## config.mk

```make
export PLATFORM = asap7
export DESIGN_NAME = gray_decode_arbiter
export DESIGN_NICKNAME = d
export VERILOG_FILES = /design/src/rtl/gray_decode_arbiter_pkg.sv /design/src/rtl/gray_decode_arbiter_core.sv /design/src/rtl/gray_decode_arbiter.sv
export SDC_FILE = /design/constraint.sdc
export NUM_CORES = 1
export LEC_CHECK = 0
export BUFFER_PORTS_ARGS = -buffer_cell BUFx2_ASAP7_75t_R
export CORE_MARGIN = 0.75
export CORE_UTILIZATION = 35
export CORNER = TC
export DETAILED_ROUTE_END_ITERATION = 12
export PLACE_DENSITY_LB_ADDON = 0.08
export SLEW_MARGIN = 20
export SYNTH_ARGS = -nofsm -noshare
export SYNTH_HDL_FRONTEND = slang
export SYNTH_HIERARCHICAL = 1
export SYNTH_MINIMUM_KEEP_SIZE = 0
export SYNTH_SLANG_ARGS = --single-unit
```

## constraint.sdc

```tcl
# times in ps, capacitances in fF
create_clock -name clk -period 624 [get_ports clk]
set_clock_uncertainty 20 [all_clocks]
set_input_delay 124.8 -clock clk [delete_from_list [all_inputs] [get_ports clk]]
set_output_delay 124.8 -clock clk [all_outputs]
set_load 2 [all_outputs]
```

## src/rtl/gray_decode_arbiter_pkg.sv

```systemverilog
// gray_decode_arbiter_pkg: shared defaults, channel-index width and legal Gray step deltas
package gray_decode_arbiter_pkg;

    localparam int DEF_WIDTH = 4;
    localparam int DEF_NCH   = 4;

    // A channel may hold, count up by one or count down by one (modulo 2^WIDTH)
    localparam int STEP_HOLD = 0;
    localparam int STEP_UP   = 1;
    localparam int STEP_DOWN = -1;

    function automatic int chan_w(input int n);
        return (n > 1) ? $clog2(n) : 1;
    endfunction

endpackage

```

## src/rtl/gray_decode_arbiter_core.sv

```systemverilog
// gray2bin_core: combinational Gray-to-binary conversion
module gray2bin_core
    import gray_decode_arbiter_pkg::*;
#(
    parameter int WIDTH = DEF_WIDTH
) (
    input  logic [WIDTH-1:0] i_gray,
    output logic [WIDTH-1:0] o_bin
);

    // Each binary bit is the XOR of the Gray bits at and above it
    for (genvar g = 0; g < WIDTH; g++) begin : g_bit
        assign o_bin[g] = ^(i_gray >> g);
    end

endmodule

```

## src/rtl/gray_decode_arbiter.sv

```systemverilog
// gray_decode_arbiter: round-robin grant of Gray samples, conversion to binary and per-channel step checking
module gray_decode_arbiter
    import gray_decode_arbiter_pkg::*;
#(
    parameter int WIDTH = DEF_WIDTH,
    parameter int NCH   = DEF_NCH,
    localparam int CW   = chan_w(NCH)
) (
    input  logic               clk,
    input  logic               rst,
    input  logic [NCH-1:0]     req_valid,
    input  logic [NCH*WIDTH-1:0] req_gray,
    output logic [NCH-1:0]     req_ready,
    output logic               out_valid,
    input  logic               out_ready,
    output logic [WIDTH-1:0]   binary_no,
    output logic [CW-1:0]      out_chan,
    output logic               out_first,
    output logic               out_step_err
);

    logic [CW-1:0]    r_ptr;
    logic             r_valid;
    logic [WIDTH-1:0] r_bin;
    logic [CW-1:0]    r_chan;
    logic             r_first;
    logic             r_err;
    logic [WIDTH-1:0] r_last [NCH];
    logic [NCH-1:0]   r_seen;

    logic             w_free;
    logic             w_any;
    logic             w_fire;
    logic [CW-1:0]    w_idx;
    logic [CW-1:0]    w_gnt_idx;
    logic [WIDTH-1:0] w_gray_arr [NCH];
    logic [WIDTH-1:0] w_sel_gray;
    logic [WIDTH-1:0] w_bin;
    logic [WIDTH-1:0] w_delta;
    logic             w_step_err;

    for (genvar g = 0; g < NCH; g++) begin : g_unpack
        assign w_gray_arr[g] = req_gray[g*WIDTH +: WIDTH];
    end

    assign w_free = !r_valid || out_ready;

    // Round-robin search: first valid channel at or above the pointer, wrapping
    always_comb begin
        w_any     = 1'b0;
        w_gnt_idx = '0;
        w_idx     = '0;
        for (int i = 0; i < NCH; i++) begin
            w_idx = r_ptr + CW'(i);
            if (!w_any && req_valid[w_idx]) begin
                w_any     = 1'b1;
                w_gnt_idx = w_idx;
            end
        end
    end

    assign req_ready  = (w_free && w_any && !rst) ? (NCH'(1) << w_gnt_idx) : '0;
    assign w_fire     = |(req_valid & req_ready);
    assign w_sel_gray = w_gray_arr[w_gnt_idx];

    gray2bin_core #(.WIDTH(WIDTH)) u_core (
        .i_gray (w_sel_gray),
        .o_bin  (w_bin)
    );

    assign w_delta    = w_bin - r_last[w_gnt_idx];
    assign w_step_err = r_seen[w_gnt_idx] && !(w_delta == WIDTH'(STEP_HOLD) ||
                        w_delta == WIDTH'(STEP_UP) || w_delta == WIDTH'(STEP_DOWN));

    // Output register, pointer advance and per-channel history update on each accepted sample
    always_ff @(posedge clk or posedge rst) begin
        if (rst) begin
            r_ptr   <= '0;
            r_valid <= 1'b0;
            r_bin   <= '0;
            r_chan  <= '0;
            r_first <= 1'b0;
            r_err   <= 1'b0;
            r_seen  <= '0;
            for (int i = 0; i < NCH; i++) r_last[i] <= '0;
        end else if (w_fire) begin
            r_ptr              <= w_gnt_idx + CW'(1);
            r_valid            <= 1'b1;
            r_bin              <= w_bin;
            r_chan             <= w_gnt_idx;
            r_first            <= !r_seen[w_gnt_idx];
            r_err              <= w_step_err;
            r_last[w_gnt_idx]  <= w_bin;
            r_seen[w_gnt_idx]  <= 1'b1;
        end else if (out_ready) begin
            r_valid <= 1'b0;
        end
    end

    assign out_valid    = r_valid;
    assign binary_no    = r_bin;
    assign out_chan     = r_chan;
    assign out_first    = r_first;
    assign out_step_err = r_err;

endmodule
```

Word level (Yosys, flattened, before mapping)
Index checks and enable logic that the tools add are counted.
W data, S select, Z words.
{"block": "word_totals", "regBits": 31, "out_inout_bits": 13, "wordCells": 87}
{"block": "op_classes", "addsub": 5, "n_lt_le_gt_ge": 8, "n_eq_ne": 2, "shift": 1, "muxes": 32, "bitwise_logic": 3, "n_reduce_logical": 25}
{"cell": "$mux W4", "n": 6}
{"cell": "$bmux W4 S2", "n": 2}
{"cell": "$bwmux W16", "n": 1}
{"cell": "$reduce_xor A4 Y1", "n": 4}
{"cell": "$lt A2 B3 Y1 const B", "n": 5}
{"cell": "$mux W1", "n": 12}
{"cell": "$bmux W1 S2", "n": 5}
{"cell": "$demux W4 S2", "n": 1}
{"cell": "$logic_and A1 B1 Y1", "n": 8}
{"cell": "$mux W2", "n": 4}
{"cell": "$logic_not A1 Y1", "n": 7}
{"cell": "$add A2 B1 Y2 const B", "n": 2}
{"cell": "$add A2 B2 Y2 const B", "n": 2}
{"cell": "$and A4 B4 Y4", "n": 1}
{"cell": "$eq A4 B1 Y1 const B", "n": 1}
{"cell": "$eq A4 B4 Y1 const B", "n": 1}
{"cell": "$logic_not A4 Y1", "n": 1}
{"cell": "$or A4 B4 Y4", "n": 1}
{"cell": "$reduce_or A4 Y1", "n": 1}
{"cell": "$shl A1 B2 Y4 const A", "n": 1}
{"cell": "$sub A4 B4 Y4", "n": 1}
{"cell": "$ge A3 B3 Y1 const B", "n": 1}
{"cell": "$logic_or A1 B1 Y1", "n": 3}
{"cell": "$lt A3 B1 Y1 const B", "n": 1}
{"cell": "other kinds (4)", "n": 4}

Longest topological paths before layout
Gate-level depths: netlist (run 1).
{"block": "logic_depth", "depth_word": 23, "ltp_mapped": 19, "mapped_depth_nobuf": 15}

Modules after synthesis
Netlist (run 1), hierarchy kept.
{"mod": "gray_decode_arbiter", "n_inst": 1, "cells_each": 238, "area_per_inst_um2": 31.522}
{"mod": "gray2bin_core", "n_inst": 1, "cells_each": 5, "area_per_inst_um2": 0.744}

Least setup slack after synthesis (run 1)
No wires, ideal clock.
{"block": "synth_path", "path_kind": "input-to-reg", "startpoint": "in req_valid[0]", "endpoint": "reg r_err (netlist: out_step_err)", "setup_time_ps": 8.6, "arrival_time_ps": 649.8, "required_ps": 595.4, "setup_slack_ps": -54.5, "stages": 19, "path_buffers": 4, "cell_sequence": "AND2x2 AO21x1 BUFx6f AO221x1 BUFx6f BUFx2 AND2x2 OR3x1 OA21x2 XOR2x2 XNOR2x1 BUFx2 OR4x2 FAx1 XNOR2x2 XNOR2x2 OR4x1 OA21x2 AO221x2"}
{"block": "synth_between", "elab_chain_len": 23, "elab_cells_between_ends": 49, "cone_classes": "add/sub: 1; eq/ne: 2; shift: 1; mux: 25; bitwise: 2; reduce/logical: 18"}
{"element": "from (decl)", "line_no": "gray_decode_arbiter.sv:11", "text": "input logic [NCH-1:0] req_valid,"}
{"element": "$bmux W1 S2", "line_no": "gray_decode_arbiter.sv:55", "text": "if (!w_any && req_valid[w_idx]) begin"}
{"element": "$mux W1 (implied by the code)", "line_no": "gray_decode_arbiter.sv:55"}
{"element": "$mux W1", "line_no": "gray_decode_arbiter.sv:55"}
{"element": "$logic_not A1 Y1", "line_no": "gray_decode_arbiter.sv:55"}
{"element": "$logic_and A1 B1 Y1", "line_no": "gray_decode_arbiter.sv:55"}
{"element": "$mux W1", "line_no": "gray_decode_arbiter.sv:55"}
{"element": "$logic_not A1 Y1", "line_no": "gray_decode_arbiter.sv:55"}
{"element": "$logic_and A1 B1 Y1", "line_no": "gray_decode_arbiter.sv:55"}
{"element": "(+8 left out)"}
{"element": "net w_sel_gray[3]", "line_no": "gray_decode_arbiter.sv:37", "text": "logic [WIDTH-1:0] w_sel_gray;"}
{"element": "$reduce_xor A4 Y1 (*)", "line_no": "gray_decode_arbiter_core.sv:13", "text": "assign o_bin[g] = ^(i_gray >> g);"}
{"element": "net w_bin[2]", "line_no": "gray_decode_arbiter.sv:38", "text": "logic [WIDTH-1:0] w_bin;"}
{"element": "$sub A4 B4 Y4 (*)", "line_no": "gray_decode_arbiter.sv:71", "text": "assign w_delta = w_bin - r_last[w_gnt_idx];"}
{"element": "$eq A4 B1 Y1 or $logic_not A4 Y1 (tied branches)", "line_no": "gray_decode_arbiter.sv:73, gray_decode_arbiter.sv:72"}
{"element": "$logic_or A1 B1 Y1", "line_no": "gray_decode_arbiter.sv:72", "text": "assign w_step_err = r_seen[w_gnt_idx] && !(w_delta == WIDTH'(STEP_HOLD) ||"}
{"element": "$logic_or A1 B1 Y1 (*)", "line_no": "gray_decode_arbiter.sv:73", "text": "w_delta == WIDTH'(STEP_UP) || w_delta == WIDTH'(STEP_DOWN));"}
{"element": "$logic_not A1 Y1 (*)", "line_no": "gray_decode_arbiter.sv:72"}
{"element": "$logic_and A1 B1 Y1 (*)", "line_no": "gray_decode_arbiter.sv:72"}
{"element": "to (signal assigned)", "line_no": "gray_decode_arbiter.sv:92", "text": "r_err <= w_step_err;"}
{"element": "to (decl)", "line_no": "gray_decode_arbiter.sv:27", "text": "logic r_err;"}
The timed path passes the listed nets; every way through them passes the cells marked *. The select of a mux whose other input is x is not followed.
A chain may end at the register's enable or synchronous reset.

Worst setup path after layout (run 1)
{"block": "layout_path", "startpoint": "reg r_ptr[1]", "endpoint": "reg r_err (netlist: out_step_err)"}
{"block": "layout_between", "elab_chain_len": 23, "elab_cells_between_ends": 52, "cone_classes": "add/sub: 4; eq/ne: 2; shift: 1; mux: 25; bitwise: 2; reduce/logical: 18"}
{"element": "from (decl)", "line_no": "gray_decode_arbiter.sv:22", "text": "logic [CW-1:0] r_ptr;"}
{"element": "from (signal assigned)", "line_no": "gray_decode_arbiter.sv:87", "text": "r_ptr <= w_gnt_idx + CW'(1);"}
{"element": "branches (longest 11 deep; another with $add A2 B1 Y2)"}
{"element": "$mux W2 (*)", "line_no": "gray_decode_arbiter.sv:55"}
{"element": "$not A2 Y3 (implied by the code) (*)", "line_no": "gray_decode_arbiter.sv:64", "text": "assign w_sel_gray = w_gray_arr[w_gnt_idx];"}
{"element": "$bmux W4 S2 (*)", "line_no": "gray_decode_arbiter.sv:64"}
{"element": "$mux W4 (implied by the code) (*) (2 in series)", "line_no": "gray_decode_arbiter.sv:64"}
{"element": "net w_sel_gray[3]", "line_no": "gray_decode_arbiter.sv:37"}
{"element": "$reduce_xor A4 Y1 (*)", "line_no": "gray_decode_arbiter_core.sv:13"}
{"element": "net w_bin[2]", "line_no": "gray_decode_arbiter.sv:38"}
{"element": "$sub A4 B4 Y4 (*)", "line_no": "gray_decode_arbiter.sv:71"}
{"element": "$eq A4 B1 Y1 or $logic_not A4 Y1 (tied branches)", "line_no": "gray_decode_arbiter.sv:73, gray_decode_arbiter.sv:72"}
{"element": "$logic_or A1 B1 Y1", "line_no": "gray_decode_arbiter.sv:72"}
{"element": "$logic_or A1 B1 Y1 (*)", "line_no": "gray_decode_arbiter.sv:73"}
{"element": "$logic_not A1 Y1 (*)", "line_no": "gray_decode_arbiter.sv:72"}
{"element": "$logic_and A1 B1 Y1 (*)", "line_no": "gray_decode_arbiter.sv:72"}
Mark *: on every way through the listed nets, which the timed path passes. The select of a mux whose other input is x is not followed.

==> metrics, run 1 <==
max frequency between 1500 and 2000 MHz; Req. time, crit path between 600 and 700 ps; first-pass GRT wire length about 1100 um; worst slew pin tran between 100 and 150 ps; Tot Pwr 527 uW; Worst slew margin approximately 67%; most frequent cells in the layout BUFx2 (40), OA21x2 (32), DFFASRHQNx1 (31), TIEHIx1 (31), NAND2x1 (30); ANT cells 0; GR Overflow Total 0; post-layout minimum cycle time approximately 600 ps; R2R Setup Slk ~29 ps; GPL Wtd Cong just over 0.5; Worst setup EP type register; YS warnings 33; endpoints failing hold 0; setup TNS 0 ps; leak pwr 0.0271 uW; dpl hpwl ~510 um; Die X approximately 11 um; CP Class register to register; root buffer cell BUFx2; CP max stage delay between 80 and 90 ps; iteration-0 DRC count of the detailed router 69; layout overhead on the synthesized area 21.9%; Starting Density about 36%; Netlist cell types 36; Final Slew Violations 0; core box area 90.3 um2; Antenna Nets Post-Route 0; Post-CTS Resized 0; vias per inst between 6 and 7; cells on worst reg2reg path 15; Die H roughly 11 um; nets 342; sequential-to-total area share from yosys stat 36.4%; CTS Sinks 31; die area 123 um2; cts hold-fix bufs 0; hold path endpoint r_seen[0]$_DFFE_PP0P_; critical path data arrival time around 630 ps; pwr dens 13400 nW/um2; non-filler cells, final slightly below 400; Hold Path Class register to register; largest net degree at the start of global routing 32; unrepaired setup endpoints after global routing false; fraction of layout cells with a size suffix above 1 between 40 and 50%; TritonCTS clock tree built; crit start category register; CTS clk-pin slew, worst paths roughly 35 ps; reg2reg start r_ptr[1]$_DFFE_PP0P_; # IOs 36; placed cells between 300 and 400; Total Routed Length ~700 um; Mean Syn Cell Area 0.133 um2; worst hold stages 1; gr usage total 7.23%; H-tree depth 2; worst-path maximum fanout 9; critical path cell sequence AND2x2 > AO21x1 > AO221x1 > AND2x2 > OR3x1 > OA21x2 > XOR2x2 > XNOR2x1 > OR4x2 > FAx1 > XNOR2x2 > XNOR2x2 > OR4x1 > OA21x2 > AO221x2; Reg2Reg Capture Point out_step_err$_DFFE_PP0P_; final clock period utilization by the worst path between 90% and 100%; final setup fails 0; Num CTS Buffers 5; FP Rows 35; DR vias 2428; Synth Register Bits 31; CP max-delay cell DFFASRHQNx1; number of remaining DRC errors 0; Peak VDD IR slightly above 0.005 V; worst skew pair latency between 50 and 60 ps; Setup Fix Bufs, Post-CTS 0; outcome finished, final reports clean; startpoint of the worst hold path r_seen[0]$_DFFE_PP0P_; vias in the first global route 2331; max_cap viols 0; clk buf depth 2; Synth Cell Area between 30 and 40 um2; I/O Buffers 35; Cells after Synth roughly 240; first drt pass iteration count 3; Routed WL per cell between 1.5 and 2 um; commonest non-fill, non-tap cell in the layout BUFx2
sequential cells by signal, indices dropped and copies added (netlist names):
name,flops
r_last,16
out_valid,1
r_ptr,2
out_chan,2
out_first,1
out_step_err,1
r_seen,4
binary_no,4
worst max-delay path by stage:
stage / cells after the start / from / endpoint / slack [ps]
6_report: 15 / r_ptr[1]$_DFFE_PP0P_ / out_step_err$_DFFE_PP0P_ / 29
5_1_grt: 15 / r_ptr[1]$_DFFE_PP0P_ / out_step_err$_DFFE_PP0P_ / 12
4_1_cts: 15 / r_ptr[1]$_DFFE_PP0P_ / out_step_err$_DFFE_PP0P_ / 29
3_5_place_dp: 16 / req_valid[0] / out_step_err$_DFFE_PP0P_ / -13
3_3_place_gp: 16 / req_valid[0] / out_step_err$_DFFE_PP0P_ / -9
2_1_floorplan: 19 / req_valid[0] / out_step_err$_DFFE_PP0P_ / -37
critical path, delay by kind of cell, from the launching register on:
family	cells	cell delay, ps
DFF	1	89
AOI/OAI and AO/OA	5	158
xor gates and xnor gates	4	122
adders and majority gates	1	27
and+or+nand+nor	5	175
power by group:
| group | switching (uW) | leakage [uW] | internal [uW] |
|---|---|---|---|
| registers | 18.1 | 0.00591 | 89.8 |
| clock network | 23.3 | 0.000853 | 16.5 |
| logic | 174 | 0.0203 | 205 |
kinds of logic (layout without fill, tap and decap cells):
logic type               count (synthesis)  in the layout  share of synthesized area [%]
other                                    1             31                          0.136
adder cells (fa/ha/maj)                  1              1                          0.633
flip-flops                              31             31                           36.4
AND/OR/NAND/NOR                         92             92                           25.6
buffers and inverters                   41             87                           7.73
AO/OA/AOI/OAI                           69             69                           25.4
XOR/XNOR                                 8              8                           4.07
final cells by class:
class | instances | area, um2
Fill cell | 516 | 51.0
Tap cell | 70 | 2.04
Timing Repair Buffer | 56 | 4.45
Multi-Input combinational cell | 170 | 18.0
Clock buffer | 6 | 0.569
Sequential cell | 31 | 11.8
Tie cell | 31 | 1.36
Inverter | 23 | 1.02
Clock inverter | 2 | 0.175
layer usage:
layer | GRT usage [%] | wire length [um] | vias to the layer above
M7 | 0 | 0 | -
M2 | 18.0 | 301 | 1371
M6 | 0 | 0 | 0
M5 | 1.71 | 15 | 0
M4 | 1.68 | 43 | 22
M1 | - | - | 937
M3 | 13.9 | 332 | 98
per-stage QoR:
step	hold slack (ps)	instance area (um2)	util, %	setup slack (ps)
finish	32.9	39.3	43.6	28.8
global route	34.7	39.3	43.6	12.5
CTS	32.8	39.3	43.6	28.6
detailed placement	34.7	38.6	42.7	-13.1
global placement	34.5	38.6	42.7	-9.39
floorplan	33.0	33.7	-	-37.1
synthesized netlist by cell type:
| cell | count | area share (%) |
|---|---|---|
| AND2x2 | 25 | 6.8 |
| AND3x1 | 10 | 2.7 |
| AND4x1 | 3 | 0.95 |
| AO211x2 | 1 | 0.72 |
| AO21x1 | 11 | 3.0 |
| AO221x1 | 2 | 0.90 |
| AO221x2 | 1 | 0.50 |
| AO222x2 | 2 | 1.1 |
| AO22x1 | 3 | 1.2 |
| AOI211x1 | 3 | 1.6 |
| AOI21x1 | 3 | 1.1 |
| AOI221x1 | 3 | 1.9 |
| AOI22x1 | 1 | 0.45 |
| BUFx2 | 15 | 3.4 |
| BUFx3 | 1 | 0.27 |
| BUFx6f | 2 | 0.90 |
| DFFASRHQNx1 | 31 | 36 |
| FAx1 | 1 | 0.63 |
| INVx1 | 22 | 3.0 |
| INVx2 | 1 | 0.18 |
| NAND2x1 | 30 | 8.1 |
| NAND3x1 | 1 | 0.50 |
| NOR2x1 | 3 | 0.81 |
| OA211x2 | 2 | 0.72 |
| OA21x2 | 32 | 10 |
| OA31x2 | 1 | 0.68 |
| OAI21x1 | 4 | 1.4 |
| OR2x2 | 5 | 1.4 |
| OR3x1 | 10 | 2.7 |
| OR4x1 | 4 | 1.3 |
| OR4x2 | 1 | 0.36 |
| TIEHIx1 | 1 | 0.14 |
| XNOR2x1 | 1 | 0.54 |
| XNOR2x2 | 5 | 2.5 |
| XOR2x1 | 1 | 0.54 |
| XOR2x2 | 1 | 0.50 |
(Power assumes the default switching activity.)
==> run 2: changes to the inputs <==
Settings changed: MAX_ROUTING_LAYER set to M5.
==> metrics, run 2 (synthesis results as in run 1) <==
GPL Wtd Cong around 0.56; # IOs 36; critical path data arrival time between 600 and 700 ps; pwr dens 13300 nW/um2; cells on worst reg2reg path 15; CP Class register to register; post-layout minimum cycle time about 600 ps; clock share of power 7.6%; Final Instance Area 39.3 um2; placed cells 381; TritonCTS clock tree built; Hold Path Class register to register; commonest non-fill, non-tap cell in the layout BUFx2; clk buf depth 2; first-pass GRT wire length ~1100 um; non-filler cells, final around 390; Die X between 10 and 15 um; Antenna Nets Post-Route 0; Routed WL per cell roughly 1.8 um; worst slew pin tran 103 ps; Sw Ratio between 40% and 50%; dpl hpwl between 500 and 600 um; endpoints failing hold 0; number of remaining DRC errors 0; nets roughly 340; Total Routed Length 690 um; DR WL M3 around 330 um; Final Slew Violations 0; CTS clk-pin slew, worst paths around 36 ps; most frequent cells in the layout BUFx2 (40), OA21x2 (32), DFFASRHQNx1 (31), TIEHIx1 (31), NAND2x1 (30); final setup fails 0; routed wl M4 roughly 30 um; Req. time, crit path around 650 ps; Post-CTS Resized 0; GR Overflow Total 0; max_cap viols 0; crit start category register; cts hold-fix bufs 0; vias in the first global route ~2300; die area roughly 120 um2; Psw around 210 uW; fraction of layout cells with a size suffix above 1 between 40% and 50%; vias per inst 6.18; largest net degree at the start of global routing 32; H-tree depth 2; setup TNS 0 ps; wl on M2 311 um; max frequency ~1700 MHz; iteration-0 DRC count of the detailed router 37; combinational power share 71.8%; Largest Register r_last; Num CTS Buffers 5; ANT cells 0; leak pwr roughly 0.027 uW; Starting Density between 30% and 40%; core box area 90.3 um2; Worst setup EP type register; filler instances 518; Tot Pwr between 500 and 600 uW; Util after Layout around 44%; I/O Buffers 35; worst skew pair latency roughly 53 ps; worst-path maximum fanout 9; layout overhead on the synthesized area 21.9%; Seq pwr share between 20 and 25%; CTS Sinks 31; DR vias approximately 2400; worst hold stages 1; first drt pass iteration count 3; unrepaired setup endpoints after global routing false; Peak VDD IR ~0.0042 V; Placed Area between 30 and 40 um2; Worst slew margin between 60% and 70%; root buffer cell BUFx2; Pint roughly 310 uW; FP Rows 35; Largest register FFs 16; Die H 11.1 um; final clock period utilization by the worst path around 96%; outcome finished, final reports clean; Setup Fix Bufs, Post-CTS 0; gr usage total under 10%
run 2: cell counts in the layout (fill, tap and decap cells not counted):
Identical to the previous run, type by type.
run 2: worst paths after layout:
kind / startpoint / to / slack, ps
min reg2reg: r_seen[0]$_DFFE_PP0P_ / r_seen[0]$_DFFE_PP0P_ / 33
min in group asynchronous: rst / binary_no[1]$_DFFE_PP0P_ / 87
min: r_seen[0]$_DFFE_PP0P_ / r_seen[0]$_DFFE_PP0P_ / 33
max in group asynchronous: rst / r_seen[2]$_DFFE_PP0P_ / 460
max: r_ptr[1]$_DFFE_PP0P_ / out_step_err$_DFFE_PP0P_ / 28
max reg2reg: r_ptr[1]$_DFFE_PP0P_ / out_step_err$_DFFE_PP0P_ / 28
run 2: layout make-up:
class                      count  area [um2]  area share [%]
multi-input combinational    170        18.0            45.7
tie                           31        1.36            3.45
clock buffer                   6       0.569            1.45
tap                           70        2.04            5.19
sequential                    31        11.8            29.9
clock inverter                 2       0.175           0.445
timing repair buffer          56        4.45            11.3
inverter                      23        1.02            2.59
run 2: power groups by stage:
stage          Sequential, uW  Combinational [uW]  Clock (uW)
2_1_floorplan             106                 316           0
3_3_place_gp              110                 379           0
3_5_place_dp              110                 378           0
4_1_cts                   108                 380        40.9
5_1_grt                   109                 396        42.6
6_report                  108                 377        40.1
run 2: worst max-delay path: stages, from the launching register on:
cell and delay (ps):
DFFASRHQNx1 89, AND2x2 35, AO21x1 31, AO221x1 55, AND2x2 33, OR3x1 28, OA21x2 20, XOR2x2 30
XNOR2x1 23, OR4x2 46, FAx1 26, XNOR2x2 41, XNOR2x2 27, OR4x1 33, OA21x2 18, AO221x2 35
run 2: routing by layer:
layer | global-route usage [%] | share of wire [%] | vias up
M1 | - | - | 936
M2 | 17.7 | 45 | 1355
M3 | 14.1 | 48 | 93
M4 | 1.45 | 4.3 | 20
M5 | 1.81 | 2.6 | 0
M6 | - | 0 | 0
M7 | - | 0 | -
run 2: through the flow:
stage          hold slack (ps)  setup slack (ps)
2_1_floorplan             33.0             -37.1
3_3_place_gp              34.5             -9.55
3_5_place_dp              34.6             -14.1
4_1_cts                   32.8              27.0
5_1_grt                   34.9              12.7
6_report                  32.8              28.0
==> run 3: changes to the inputs <==
Clock period 624 ps to 516 ps, I/O delays scaled along.
==> metrics, run 3 (synthesis results as in run 1) <==
max frequency about 1800 MHz; Antenna Nets Post-Route 0; pwr dens around 16000 nW/um2; area of the multi-input gates about 18 um2; Peak VDD IR roughly 0.0045 V; vias per inst just over 6; number of remaining DRC errors 0; final setup margin -42.4 ps; FP Rows 35; Starting Density around 36%; CTS clk-pin slew, worst paths around 36 ps; Util after Layout ~46%; ANT cells 0; CP max-delay cell DFFASRHQNx1; Final Slew Violations 0; dpl hpwl between 500 and 600 um; CTS Sinks 31; worst slew pin tran 99.5 ps; gr usage total about a tenth; GR Layer Usage M3 14.4%; grt M4 use under 10%; most frequent cells in the layout BUFx2 (40), BUFx3 (37), OA21x2 (32); Largest Register r_last; max_cap viols 0; Worst setup EP type register; TritonCTS clock tree built; iteration-0 DRC count of the detailed router 50; I/O Buffers 35; Total Routed Length 733 um; Worst slew margin approximately 69%; layout overhead on the synthesized area 27.4%; Routed WL per cell about 1.8 um; failing checks negative setup slack; DR vias around 2500; placed cells roughly 400; nets 360; clk buf depth 2; root buffer cell BUFx2; CP Class register to register; worst-path maximum fanout 5; critical path data arrival time between 500 and 600 ps; Setup Fix Bufs, Post-CTS 0; Die X about 11 um; Min Hold Slack approximately 33 ps; outcome finished with violations; H-tree depth 2; # IOs 36; GPL Wtd Cong 0.604; final clock period utilization by the worst path 108%; first-pass GRT wire length 1160 um; die area 123 um2; unrepaired setup endpoints after global routing true; commonest non-fill, non-tap cell in the layout BUFx2; M2 Use GR a little under a fifth; vias in the first global route 2356; Worst Path Buf+Inv 0; critical path cell sequence AND2x2 > AO21x2 > AO221x2 > AND2x2 > OR3x1 > OA21x2 > XOR2x2 > XNOR2x1 > OR4x2 > FAx1 > XNOR2x2 > XNOR2x2 > OR4x1 > OA21x2 > AO221x2; CP max stage delay 74 ps; leak pwr a little under 0.03 uW; Num CTS Buffers 5; fraction of layout cells with a size suffix above 1 47.8%; register area ~12 um2; filler instances just over 500; GRT Max-Usage Layer M2; final setup fails 1; Largest register FFs 16; core box area between 90 and 100 um2; Req. time, crit path between 500 and 600 ps; GR Overflow Total 0; non-filler cells, final roughly 400; setup TNS -42.4 ps; endpoints failing hold 0; first drt pass iteration count 3; Die H about 11 um; Hold Path Class register to register; pre-CTS setup slack -95.1 ps; crit start category register; post-layout minimum cycle time 558 ps; worst skew pair latency about 53 ps; largest net degree at the start of global routing 32; Crit path max-delay family simple AND/OR/NAND/NOR gates
==> run 3: cell count changes in the layout (fill, tap and decap cells not counted), sizes merged <==
cell	change
BUF	+17
AO221	+1
==> run 3: metrics by stage <==
stage          area (um2)  power (uW)
5_1_grt              41.1         687
3_3_place_gp         40.1         613
4_1_cts              41.1         666
6_report             41.1         664
2_1_floorplan        33.7         510
3_5_place_dp         40.1         614
==> run 3: routing by layer <==
layer / wire length (um) / share of wire [%]
M2: 328 / 45
M3: 340 / 46
M4: 47 / 6.4
M5: 16 / 2.2
M6: 0 / 0
M7: 0 / 0
==> run 3: worst paths after layout <==
kind,start,endpoint,slack (ps),cells past startpoint
worst max register to register,r_ptr[1]$_DFFE_PP0P_,out_step_err$_DFFE_PP0P_,-42,15
worst min register to register,r_seen[0]$_DFFE_PP0P_,r_seen[0]$_DFFE_PP0P_,33,1
worst max-delay path,r_ptr[1]$_DFFE_PP0P_,out_step_err$_DFFE_PP0P_,-42,15
min in group asynchronous,rst,r_ptr[0]$_DFFE_PP0P_,68,3
max in group asynchronous,rst,r_last[13]$_DFFE_PP0P_,378,3
worst min-delay path,r_seen[0]$_DFFE_PP0P_,r_seen[0]$_DFFE_PP0P_,33,1
==> run 3: final cells by class <==
cell class	count	area share, %
Tie cell	31	3.30
Multi-Input combinational cell	171	44.4
Sequential cell	31	28.6
Inverter	23	2.48
Timing Repair Buffer	73	14.4
Clock inverter	2	0.426
Tap cell	70	4.96
Clock buffer	6	1.38
==> run 3: what timing repair did <==
item | CTS | global route
pin swaps | 0 | 0
resized for setup | 4 | 0
gates cloned | 1 | 0
hold buffers | 0 | 0
setup endpoints to repair | 1 | 1
==> run 3: worst reg2reg max path: cells and delay by family (launching register included) <==
kind                       cells  stage delay, ps
adders and majority gates      1              26
xor gates and xnor gates       4             123
and+or+nand+nor                5             162
AOI/OAI and AO/OA              5             149
DFF                            1              74
==> run 3: report_power, final <==
group / internal [uW] / total (uW) / switching, uW
combinational: 267 / 487 / 220
clock: 20.0 / 48.3 / 28.3
sequential: 109 / 128 / 19.7
